==> src/rtl/serial_adder4_if.sv <==
//------------------------------------------------------------------------------
// Module   : serial_adder4_if
// Brief    : Request/result bundle for the bit-serial adder. The ovf signal
//            exists only when SERIAL_ADDER_OVF_EN is defined.
// Revision : 1.0 - initial release
//------------------------------------------------------------------------------
`default_nettype none

interface serial_adder4_if #(
  parameter int WIDTH = 4
);
  logic             start;
  logic [WIDTH-1:0] a;
  logic [WIDTH-1:0] b;
  logic             cin;
  logic             busy;
  logic             done;
  logic [WIDTH-1:0] s;
  logic             cout;
`ifdef SERIAL_ADDER_OVF_EN
  logic             ovf;

  modport master (
    output start, a, b, cin,
    input  busy, done, s, cout, ovf
  );

  modport slave (
    input  start, a, b, cin,
    output busy, done, s, cout, ovf
  );
`else
  modport master (
    output start, a, b, cin,
    input  busy, done, s, cout
  );

  modport slave (
    input  start, a, b, cin,
    output busy, done, s, cout
  );
`endif
endinterface

`default_nettype wire

==> src/rtl/serial_adder4.sv <==
//------------------------------------------------------------------------------
// Module   : serial_adder4
// Brief    : Bit-serial ripple-carry adder, one sum bit per clock LSB-first.
//            Optional signed-overflow output enabled by SERIAL_ADDER_OVF_EN.
// Revision : 1.0 - initial release
//------------------------------------------------------------------------------
`default_nettype none

module serial_adder4 #(
  parameter int WIDTH = 4
) (
  input  logic           clk,
  input  logic           rst,
  serial_adder4_if.slave bus
);

  localparam int CNT_W = (WIDTH > 1) ? $clog2(WIDTH) : 1;
  localparam logic [CNT_W-1:0] LAST_BIT = CNT_W'(WIDTH - 1);
  localparam logic [WIDTH-1:0] MSB_ONE  = {1'b1, {(WIDTH-1){1'b0}}};

  typedef enum logic [1:0] {
    IDLE = 2'd0,
    ADD  = 2'd1,
    DONE = 2'd2
  } state_t;

  state_t state;
  state_t state_nxt;

  logic [WIDTH-1:0] a_sh;
  logic [WIDTH-1:0] b_sh;
  logic [WIDTH-1:0] sum_sh;
  logic [WIDTH-1:0] sum_nxt;
  logic [CNT_W-1:0] bit_cnt;
  logic             carry;
  logic             carry_nxt;
  logic             sum_bit;
  logic             load;
  logic             last_bit;
  logic [WIDTH-1:0] s_q;
  logic             cout_q;

  // Single full-adder cell shared across all bit positions
  assign sum_bit   = a_sh[0] ^ b_sh[0] ^ carry;
  assign carry_nxt = (a_sh[0] & b_sh[0]) | (carry & (a_sh[0] ^ b_sh[0]));
  assign sum_nxt   = (sum_sh >> 1) | (sum_bit ? MSB_ONE : '0);
  assign last_bit  = (state == ADD) && (bit_cnt == LAST_BIT);

  always_ff @(posedge clk or posedge rst) begin
    if (rst) begin
      state <= IDLE;
    end else begin
      state <= state_nxt;
    end
  end

  always_comb begin
    state_nxt = state;
    load      = 1'b0;
    case (state)
      IDLE: begin
        if (bus.start) begin
          load      = 1'b1;
          state_nxt = ADD;
        end
      end
      ADD: begin
        if (last_bit) begin
          state_nxt = DONE;
        end
      end
      DONE: begin
        if (bus.start) begin
          load      = 1'b1;
          state_nxt = ADD;
        end else begin
          state_nxt = IDLE;
        end
      end
      default: begin
        state_nxt = IDLE;
      end
    endcase
  end

  always_ff @(posedge clk or posedge rst) begin
    if (rst) begin
      a_sh    <= '0;
      b_sh    <= '0;
      sum_sh  <= '0;
      carry   <= 1'b0;
      bit_cnt <= '0;
      s_q     <= '0;
      cout_q  <= 1'b0;
    end else if (load) begin
      a_sh    <= bus.a;
      b_sh    <= bus.b;
      carry   <= bus.cin;
      bit_cnt <= '0;
    end else if (state == ADD) begin
      a_sh    <= a_sh >> 1;
      b_sh    <= b_sh >> 1;
      sum_sh  <= sum_nxt;
      carry   <= carry_nxt;
      bit_cnt <= bit_cnt + CNT_W'(1);
      if (last_bit) begin
        s_q    <= sum_nxt;
        cout_q <= carry_nxt;
      end
    end
  end

`ifdef SERIAL_ADDER_OVF_EN
  logic ovf_q;

  // On the MSB cycle, carry holds the carry into the MSB
  always_ff @(posedge clk or posedge rst) begin
    if (rst) begin
      ovf_q <= 1'b0;
    end else if (last_bit) begin
      ovf_q <= carry ^ carry_nxt;
    end
  end

  assign bus.ovf = ovf_q;
`endif

  assign bus.busy = (state == ADD);
  assign bus.done = (state == DONE);
  assign bus.s    = s_q;
  assign bus.cout = cout_q;

endmodule

`default_nettype wire

==> src/flat_wrapper.sv <==
// flat-port wrapper written by rule: the top's interface ports become plain ports
module serial_adder4_flat 
#(
  parameter int WIDTH = 4
)
  (clk, rst, bus_start, bus_a, bus_b, bus_cin, bus_busy, bus_done, bus_s, bus_cout);
  serial_adder4_if #(.WIDTH(WIDTH)) bus_i ();
  input  logic clk;
  input  logic rst;
  input wire logic [$bits(bus_i.start)-1:0] bus_start;
  input wire logic [$bits(bus_i.a)-1:0] bus_a;
  input wire logic [$bits(bus_i.b)-1:0] bus_b;
  input wire logic [$bits(bus_i.cin)-1:0] bus_cin;
  output wire logic [$bits(bus_i.busy)-1:0] bus_busy;
  output wire logic [$bits(bus_i.done)-1:0] bus_done;
  output wire logic [$bits(bus_i.s)-1:0] bus_s;
  output wire logic [$bits(bus_i.cout)-1:0] bus_cout;
  assign bus_i.start = bus_start;
  assign bus_i.a = bus_a;
  assign bus_i.b = bus_b;
  assign bus_i.cin = bus_cin;
  assign bus_busy = bus_i.busy;
  assign bus_done = bus_i.done;
  assign bus_s = bus_i.s;
  assign bus_cout = bus_i.cout;
  serial_adder4 #(.WIDTH(WIDTH)) u_core (.clk(clk), .rst(rst), .bus(bus_i));
endmodule
==> config.mk <==
export PLATFORM = asap7
export DESIGN_NAME = serial_adder4_flat
export DESIGN_NICKNAME = d
export VERILOG_FILES = /design/src/rtl/serial_adder4_if.sv /design/src/rtl/serial_adder4.sv /design/src/flat_wrapper.sv
export SDC_FILE = /design/constraint.sdc
export NUM_CORES = 1
export LEC_CHECK = 0
export ABC_AREA = 1
export BUFFER_PORTS_ARGS = -buffer_cell BUFx2_ASAP7_75t_R
export CORE_ASPECT_RATIO = 0.8
export CORE_MARGIN = 2.5
export CORE_UTILIZATION = 56
export CORNER = WC
export DETAILED_ROUTE_END_ITERATION = 10
export GPL_TIMING_DRIVEN = 0
export PLACE_DENSITY = 0.8
export RECOVER_POWER = 50
export SLEW_MARGIN = 25
export SYNTH_ARGS = -nofsm -noshare
export SYNTH_HDL_FRONTEND = slang
export SYNTH_SLANG_ARGS = --single-unit
==> constraint.sdc <==
# times in ps, capacitances in fF
create_clock -name clk -period 430 [get_ports clk]
set_input_delay 21.5 -clock clk [delete_from_list [all_inputs] [get_ports clk]]
set_output_delay 21.5 -clock clk [all_outputs]
set_load 2 [all_outputs]
==> metrics.txt, run 1 <==
CTS Sinks 21; Final Hold Slack 6.533 ps; clk_skew around 7.7 ps; status finished, final reports clean; commonest non-fill, non-tap cell in the layout BUFx2; multi-input combinational cell area 6.751 µm²; Slowest-stage cell, CP DFFASRHQNx1; nets@finish 191; crit path time final 381.9 ps; Setup TNS 0 ps; post-DR vias/cell ~5.2; row count 17; sequential fraction of the synthesis area 48.62%; peak per-stage delay on the critical path about 130 ps; Worst VDD drop 0.002859 V; cell chain of the critical path NOR2x1 > BUFx6f > BUFx2; crit path kind flop to primary output; final hold vios 0; port buffer count 18; largest net degree at the start of global routing 22; H-tree lvl count 1; Resized Gates After CTS 0; worst hold path type input port to flop; Placer Congestion roughly 0.47; Die Ht slightly below 10 µm; final cell count without fillers about 210; CTS Buf Count 3; Tcrit/Tclk final approximately nine tenths; Slew HR 14.67%; RSZ-0062 raised after global routing no; commonest non-fill, non-tap cells in the layout 43 x BUFx2, 27 x INVx1, 21 x DFFASRHQNx1, 21 x TIEHIx1, 17 x NAND2x1; Synth Area per Inst 0.1436 µm²; setup bufs post-CTS 0; design area around 21 µm²; vias in the first global route 1066; die area 108.6 µm²; top cell type's share of synthesized area 48.62%; DR WL/cell 1.412 µm; share of layout cells above drive strength 1 29.94%; first-pass GRT wire length 494 µm; routed wire length 298 µm; Yosys reg bits 21; TritonRoute pass-1 iters 2; top_reg_cell synth DFFASRHQNx1; CP Capture Type primary output; grt ovf 0; Reg area 7.961 µm²; final max-slew violation count 0; # Max-Cap Violations 0; Crit path arrival time 360 ps; Core Area 27.51 µm²; CP Launch Type flop; area grow syn2layout 30.55%; top cells by area, synth DFFASRHQNx1 49%, NAND2x1 9.1%, INVx1 7.2%; placed cells 186; DR vias 1107; GRT Util Overall 3.559%; Yosys warnings 1; antenna-violating nets left 0; Leakage Power around 180 nW; worst-path fanout max 10; Slew @ Worst Pin 273.1 ps; HPWL Detailed 222.2 µm; Mapped Area 16.37 µm²; synth unique cells 17; Die Wd roughly 11 µm; Worst-path clk slew 55 ps; # diodes 0; filler cell count 139; Final Setup Violations 0; clk root buf BUFx2; clock latency on the worst-skew pair 71 ps; Initial Utilization 59.51%; Bufs on Longest Clock Path 2; placed cell area 19.57 µm²; Worst Path Required approximately 410 ps; io pins 19; Yosys top cell by area DFFASRHQNx1; FMAX 2619 MHz; Cells after Synth between 100 and 150; Remaining DRCs 0; pwr dens 11560 nW/µm²; TritonCTS clock tree done; drt first-iter violations 21; asr flop ratio synth 100.0%
==> worst max-delay path, delay by kind of cell (launching register included) <==
kind	cells	cell delay (ps)
flops	1	132
simple gates	1	67
buf+inv	2	91
==> synthesized netlist by cell type, types with 2 or more instances <==
library cell,count
INVx1,27
DFFASRHQNx1,21
NAND2x1,17
AO21x1,10
NOR2x1,9
AOI21x1,5
NAND2x2,5
AOI22x1,4
NAND3x1,3
OAI21x1,3
BUFx6f,2
NOR2x2,2
OAI22x1,2
==> registers in the layout (all words and copies together), names as in the netlist <==
name,flops
u_core.bus.cout,1
u_core.carry,1
u_core.state,2
u_core.bit_cnt,2
u_core.sum_sh,3
u_core.b_sh,4
u_core.bus.s,4
u_core.a_sh,4
==> final timing paths <==
kind                                 start              end  slack [ps]  cells past startpoint
hold / removal                   bus_start   u_core.a_sh[0]           7                      5
setup reg to reg           u_core.state[0]   u_core.b_sh[0]          62                      5
hold reg to reg             u_core.b_sh[3]   u_core.b_sh[3]          83                      1
min in group asynchronous              rst   u_core.b_sh[2]          65                      4
max in group asynchronous              rst  u_core.bus.s[3]         308                      4
setup / recovery           u_core.state[0]         bus_busy          48                      3
==> repair_timing <==
action / 4_1_cts / 5_1_grt
endpoints found under the setup margin: 0 / 0
hold buffers: 20 / 1
endpoints found under the hold margin: 30 / 1
==> cell type report <==
| class | instances | share of cell area, % |
|---|---|---|
| multi-input cells | 62 | 31.58 |
| plain buffers | 2 | 1.364 |
| repair buffers | 39 | 13.30 |
| clock buffers | 4 | 1.364 |
| well taps | 34 | 4.638 |
| tie cells | 21 | 4.297 |
| inverters | 28 | 6.207 |
| flip-flops and latches | 21 | 37.24 |
==> cells by family (layout without fill, tap and decap cells) <==
group                      Yosys count  after routing  synth area share, %
other                                1             21               0.2671
buffers and inverters               30             73                9.884
AOI/OAI and AO/OA                   24             24                16.38
DFF                                 21             21                48.62
and+or+nand+nor                     37             37                23.60
adders and majority gates            1              1                1.247
==> metal layers <==
| layer | routed length (µm) | up-vias | track usage [%] |
|---|---|---|---|
| M7 | 0 | - | 0 |
| M6 | 0 | 0 | 0 |
| M5 | 24 | 0 | 2.169 |
| M4 | 21 | 18 | 1.687 |
| M3 | 152 | 51 | 7.027 |
| M2 | 99 | 591 | 6.590 |
| M1 | - | 447 | - |
==> power breakdown <==
group / internal, mW / leakage [nW] / switching [mW] / total (mW)
registers: 0.0731 / 47.1 / 0.0127 / 0.0858
logic: 0.0558 / 128 / 0.0844 / 0.140
clock network: 0.00738 / 3.77 / 0.0135 / 0.0209
total: 0.136 / 178 / 0.111 / 0.247
==> through the flow <==
step / total power, mW / setup slack [ps] / utilization [%]
floorplan: 0.2033 / 91.21 / -
global placement: 0.2218 / 71.57 / 71.07
detailed placement: 0.2246 / 66.75 / 71.12
CTS: 0.2480 / 47.20 / 77.48
global route: 0.2578 / 35.44 / 77.69
finish: 0.2470 / 48.15 / 77.69
Power figures use the tool's default switching activity.
==> run 2, diff against run 1 <==
- CELL_PAD_IN_SITES_DETAIL_PLACEMENT: unset -> 1
- CELL_PAD_IN_SITES_GLOBAL_PLACEMENT: unset -> 1
- CORE_UTILIZATION: 56 -> 45
- PLACE_DENSITY: 0.8 -> unset
- PLACE_DENSITY_LB_ADDON: unset -> 0.1
==> metrics.txt, run 2 (synthesized netlist as in run 1, its figures left out) <==
status finished, final reports clean (unchanged); clock latency on the worst-skew pair 70 ps (was 71 ps); Hold Startpoint bus_start (unchanged); final max-slew violation count 0 (unchanged); Leakage Power 177.5 nW (was 178.5 nW); M3 usage 7.072% (was 7.027%); CP bufs+invs 2 (unchanged); Placer Congestion 0.4916 (was 0.4732); TritonCTS clock tree done (unchanged); Final Setup Violations 0 (unchanged); DR vias 1126 (was 1107); row count 19 (was 17); Initial Utilization 47.67% (was 59.51%); Final WS setup 45.31 ps (was 48.15 ps); # Max-Cap Violations 0 (unchanged); largest net degree at the start of global routing 22 (unchanged); design area 21.42 µm² (was 21.37 µm²); share of layout cells above drive strength 1 29.55% (was 29.94%); RSZ-0062 raised after global routing no (unchanged); final hold vios 0 (unchanged); crit path kind flop to primary output (unchanged); TritonRoute pass-1 iters 2 (unchanged); commonest non-fill, non-tap cells in the layout 42 x BUFx2, 27 x INVx1, 21 x DFFASRHQNx1, 21 x TIEHIx1, 17 x NAND2x1 (was 43 x BUFx2, 27 x INVx1, 21 x DFFASRHQNx1, 21 x TIEHIx1, 17 x NAND2x1); Worst Path Required 409 ps (about the same); Die Ht 10.39 µm (was 9.836 µm); DR WL/cell 1.533 µm (was 1.412 µm); Remaining DRCs 0 (unchanged); clk_skew 5.872 ps (was 7.669 ps); M2 Track Usage GR 6.952% (was 6.590%); cell chain of the critical path NOR2x1 > BUFx6f > BUFx2 (unchanged); drt first-iter violations 10 (was 21); Reg area 7.961 µm² (unchanged); setup bufs post-CTS 0 (unchanged); first-pass GRT wire length 547 µm (was 494 µm); antenna-violating nets left 0 (unchanged); grt ovf 0 (unchanged); io pins 19 (unchanged); Setup TNS 0 ps (unchanged); routed wire length 328 µm (was 298 µm); gr busiest metal M3 (unchanged); CP Launch Type flop (unchanged); worst hold path type input port to flop (unchanged); commonest non-fill, non-tap cell in the layout BUFx2 (unchanged); post-DR vias/cell 5.262 (was 5.246); H-tree lvl count 1 (unchanged); filler cell count 283 (was 139); multi-input combinational cell area 6.751 µm² (unchanged); placed cell area 19.68 µm² (was 19.57 µm²); HPWL Detailed 247.5 µm (was 222.2 µm); peak per-stage delay on the critical path 131 ps (was 132 ps); CTS Buf Count 3 (unchanged); pre-CTS setup slack 63.29 ps (was 66.75 ps); Slowest-stage cell, CP DFFASRHQNx1 (unchanged); GRT Util Overall 3.480% (was 3.559%); pwr dens 11600 nW/µm² (was 11560 nW/µm²); CTS Sinks 21 (unchanged); Resized Gates After CTS 0 (unchanged); Bufs on Longest Clock Path 2 (unchanged); M4 Track Usage GR 1.477% (was 1.687%); RR Startpoint u_core.state[0] (unchanged); clk root buf BUFx2 (unchanged); Critical path origin u_core.state[0] (unchanged); Worst VDD drop 0.003571 V (was 0.002859 V); vias in the first global route 1190 (was 1066); Die Wd 11.74 µm (was 11.05 µm); final core utilization 62.35% (was 77.69%); Crit path arrival time 363 ps (was 360 ps); CP Capture Type primary output (unchanged); Slew @ Worst Pin 277.6 ps (was 273.1 ps); worst-path fanout max 10 (unchanged); Core Area 34.35 µm² (was 27.51 µm²); crit path time final 384.7 ps (was 381.9 ps); port buffer count 18 (unchanged); area grow syn2layout 30.81% (was 30.55%); Slew HR 13.25% (was 14.67%); FMAX 2600 MHz (was 2619 MHz); # diodes 0 (unchanged); Worst-path clk slew 55 ps (about the same); kind of cell adding the most delay to the critical path flip-flops (unchanged); Tcrit/Tclk final 89.46% (was 88.80%); die area 122.1 µm² (was 108.6 µm²); nets@finish 190 (was 191)
## run 2: cell types whose count changed in the layout (fill, tap and decap cells not counted)
| cell | previous run | this run |
|---|---|---|
| BUFx2 | 43 | 42 |
## run 2: layout make-up
type	count	area share, %
multi-input combinational	62	31.52
inverter	28	6.195
clock buffer	4	1.361
tie	21	4.289
sequential	21	37.17
timing repair buffer	38	12.93
buffer	2	1.361
tap	38	5.174
## run 2: report_power, final
part	total, mW	leakage, nW	internal, mW	switching [mW]
registers	0.0859	47.1	0.0731	0.0127
logic	0.141	127	0.0557	0.0855
clock network	0.0212	3.77	0.00739	0.0138
## run 2: worst reg2reg max path, stage delays in order (launching register included)
cell	delay (ps)
DFFASRHQNx1	131
NAND2x2	81
INVx8	38
NOR2x2	41
NAND2x1	30
NAND2x2	23
## run 2: timing repair
item / in CTS / in global routing
hold buffers: 20 / 0
endpoints found under the setup margin: 0 / 0
hold endpoints to repair: 30 / 0
## run 2: path summary, 6_finish.rpt
kind	to	slack, ps	depth (start not counted)
max reg2reg	u_core.b_sh[1]	61	5
min reg2reg	u_core.b_sh[3]	84	1
min in group asynchronous	u_core.sum_sh[3]	66	4
max in group asynchronous	u_core.b_sh[2]	304	4
max	bus_busy	45	3
min	u_core.a_sh[0]	7	5
## run 2: layer usage
| layer | routed length [µm] | share of wire, % |
|---|---|---|
| M7 | 0 | 0 |
| M6 | 0 | 0 |
| M5 | 18 | 5.5 |
| M4 | 24 | 7.3 |
| M3 | 165 | 50 |
| M2 | 118 | 36 |
## run 2: per-stage QoR
stage	hold slack (ps)	power (mW)	instances
global route	4.711	0.2608	214
CTS	6.734	0.2511	214
global placement	52.20	0.2233	190
floorplan	25.04	0.2033	134
finish	6.641	0.2484	214
detailed placement	53.35	0.2268	190
==> run 3, diff against run 2 <==
--- a/config.mk
+++ b/config.mk
@@ -11,3 +11,2 @@
 export CELL_PAD_IN_SITES_GLOBAL_PLACEMENT = 1
-export CORE_ASPECT_RATIO = 0.8
 export CORE_MARGIN = 2.5
==> constraint.sdc (replaced) <==
# times in ps, capacitances in fF
create_clock -name clk -period 430 [get_ports clk]
set_input_delay 0 -clock clk [delete_from_list [all_inputs] [get_ports clk]]
set_output_delay 0 -clock clk [all_outputs]
set_load 2 [all_outputs]
==> metrics.txt, run 3 (synthesized netlist as in run 1, its figures left out) <==
status finished, final reports clean (unchanged); net switching power 115.3 µW (was 112.1 µW); HPWL Detailed 238.6 µm (was 247.5 µm); clk root buf BUFx2 (unchanged); FMAX 2629 MHz (was 2600 MHz); logic gate share of total power 57.8% (was 56.9%); CP Launch Type flop (unchanged); CP bufs+invs 3 (was 2); TritonRoute pass-1 iters 2 (unchanged); Tcrit/Tclk final 88.44% (was 89.46%); commonest non-fill, non-tap cell in the layout BUFx2 (unchanged); Remaining DRCs 0 (unchanged); peak per-stage delay on the critical path 129 ps (was 131 ps); largest net degree at the start of global routing 22 (unchanged); crit path kind flop to flop (was flop to primary output); Final WS setup 49.69 ps (was 45.31 ps); Worst Path Required 474 ps (was 409 ps); pwr dens 11530 nW/µm² (was 11600 nW/µm²); worst hold path type input port to flop (unchanged); area grow syn2layout 35.09% (was 30.81%); Setup TNS 0 ps (unchanged); # Max-Cap Violations 0 (unchanged); DR WL/cell 1.677 µm (was 1.533 µm); CTS Sinks 21 (unchanged); sw frac 45.21% (was 45.11%); # diodes 0 (unchanged); Design Power 255.0 µW (was 248.4 µW); RSZ-0062 raised after global routing no (unchanged); Worst R2R Path Depth 6 (was 5); Worst Hold Path Cells 5 (unchanged); vias in the first global route 1221 (was 1190); Slew HR 15.60% (was 13.25%); Final Setup Violations 0 (unchanged); Slew @ Worst Pin 270.1 ps (was 277.6 ps); DR vias 1182 (was 1126); routed wire length 379 µm (was 328 µm); Die Ht 11.03 µm (was 10.39 µm); crit path time final 380.3 ps (was 384.7 ps); TritonCTS clock tree done (unchanged); design area 22.12 µm² (was 21.42 µm²); Die Wd 11.03 µm (was 11.74 µm); M3 wirelength from detailed routing 195 µm (was 165 µm); Bufs on Longest Clock Path 2 (unchanged); row count 21 (was 19); Core Area 33.99 µm² (was 34.35 µm²); clock latency on the worst-skew pair 71 ps (was 70 ps); cell chain of the critical path INVx1 > NAND2x1 > BUFx6f > NAND2x1 > OAI22x1 > BUFx2 (was NOR2x1 > BUFx6f > BUFx2); final max-slew violation count 0 (unchanged); share of layout cells above drive strength 1 32.61% (was 29.55%); most used cell, CP NAND2x1; first-pass GRT wire length 619 µm (was 547 µm); Worst-path clk slew 56 ps (was 55 ps); Clk network pwr share 8.2% (was 8.5%); commonest non-fill, non-tap cells in the layout 50 x BUFx2, 27 x INVx1, 21 x DFFASRHQNx1, 21 x TIEHIx1, 17 x NAND2x1 (was 42 x BUFx2, 27 x INVx1, 21 x DFFASRHQNx1, 21 x TIEHIx1, 17 x NAND2x1); die area 121.7 µm² (was 122.1 µm²); port buffer count 18 (unchanged); Leakage Power 188.2 nW (was 177.5 nW); Final Hold Slack 2.473 ps (was 6.641 ps); WL M2 132 µm (was 118 µm); Slowest-stage cell, CP DFFASRHQNx1 (unchanged); nets@finish 198 (was 190); worst-path fanout max 10 (unchanged); grt ovf 0 (unchanged); filler cell count 279 (was 283); antenna-violating nets left 0 (unchanged); Placer Congestion 0.4703 (was 0.4916); clk_skew 7.150 ps (was 5.872 ps); M4 wire length 38 µm (was 24 µm); io pins 19 (unchanged); placed cell area 19.80 µm² (was 19.68 µm²); sequential share of power 33.9% (was 34.6%); Internal Pwr Total 139.5 µW (was 136.2 µW); drt first-iter violations 29 (was 10); CTS Buf Count 3 (unchanged); Crit path arrival time 425 ps (was 363 ps); Initial Utilization 48.18% (was 47.67%); CP Capture Type flop (was primary output); H-tree lvl count 1 (unchanged); post-DR vias/cell 5.230 (was 5.262); pre-CTS setup slack 59.25 ps (was 63.29 ps); GRT Util Overall 3.893% (was 3.480%); Resized Gates After CTS 0 (unchanged); final hold vios 0 (unchanged); kind of cell adding the most delay to the critical path flip-flops (unchanged); WP depth 6 (was 3); Worst VDD drop 0.002731 V (was 0.003571 V)
run 3: cell types whose count changed in the layout (fill, tap and decap cells not counted):
cell | previous run | this run
BUFx2 | 42 | 50
run 3: path summary, 6_finish.rpt:
kind / startpoint / endpoint / slack (ps)
min: bus_a[2] / u_core.a_sh[2] / 2
max: u_core.state[0] / u_core.a_sh[3] / 50
min reg2reg: u_core.bus.s[0] / u_core.bus.s[0] / 100
max in group asynchronous: rst / u_core.a_sh[1] / 326
max reg2reg: u_core.state[0] / u_core.a_sh[3] / 50
min in group asynchronous: rst / u_core.a_sh[0] / 48
run 3: timing repair:
action	4_1_cts	5_1_grt
hold buffers	28	0
setup buffers	0	0
endpoints found under the hold margin	30	0
run 3: through the flow:
step / util [%] / instances
floorplan: - / 134
global placement: 58.22 / 194
detailed placement: 58.26 / 194
CTS: 65.12 / 226
global route: 65.08 / 226
finish: 65.08 / 226
run 3: per-layer routing:
| layer | part of all wire [%] | up-vias | global-route usage, % |
|---|---|---|---|
| M3 | 51 | 57 | 8.308 |
| M2 | 35 | 652 | 7.270 |
| M1 | - | 461 | - |
| M5 | 3.2 | 0 | 1.267 |
| M7 | 0 | - | 0 |
| M6 | 0 | 0 | 0 |
| M4 | 10 | 12 | 2.057 |
run 3: power by group through the flow:
stage	clock [mW]	sequential (mW)	combinational, mW
after CTS	0.0213	0.0859	0.146
after detailed placement	0	0.0873	0.138
after global placement	0	0.0870	0.136
final	0.0210	0.0866	0.147
after global routing	0.0219	0.0877	0.156
after floorplan	0	0.0858	0.118
run 3: tightest hold or removal path, stage by stage:
cell	delay, ps
BUFx2	23
BUFx2	26
BUFx2	28
AOI22x1	18
NAND2x2	12
run 3: cell type report:
cell class	instances	area (µm²)	share of cell area, %
inverters	28	1.327	5.999
plain buffers	2	0.2916	1.318
repair buffers	46	3.353	15.16
flip-flops and latches	21	7.961	35.99
clock buffers	4	0.2916	1.318
tie cells	21	0.9185	4.153
well taps	42	1.225	5.537
multi-input cells	62	6.751	30.52
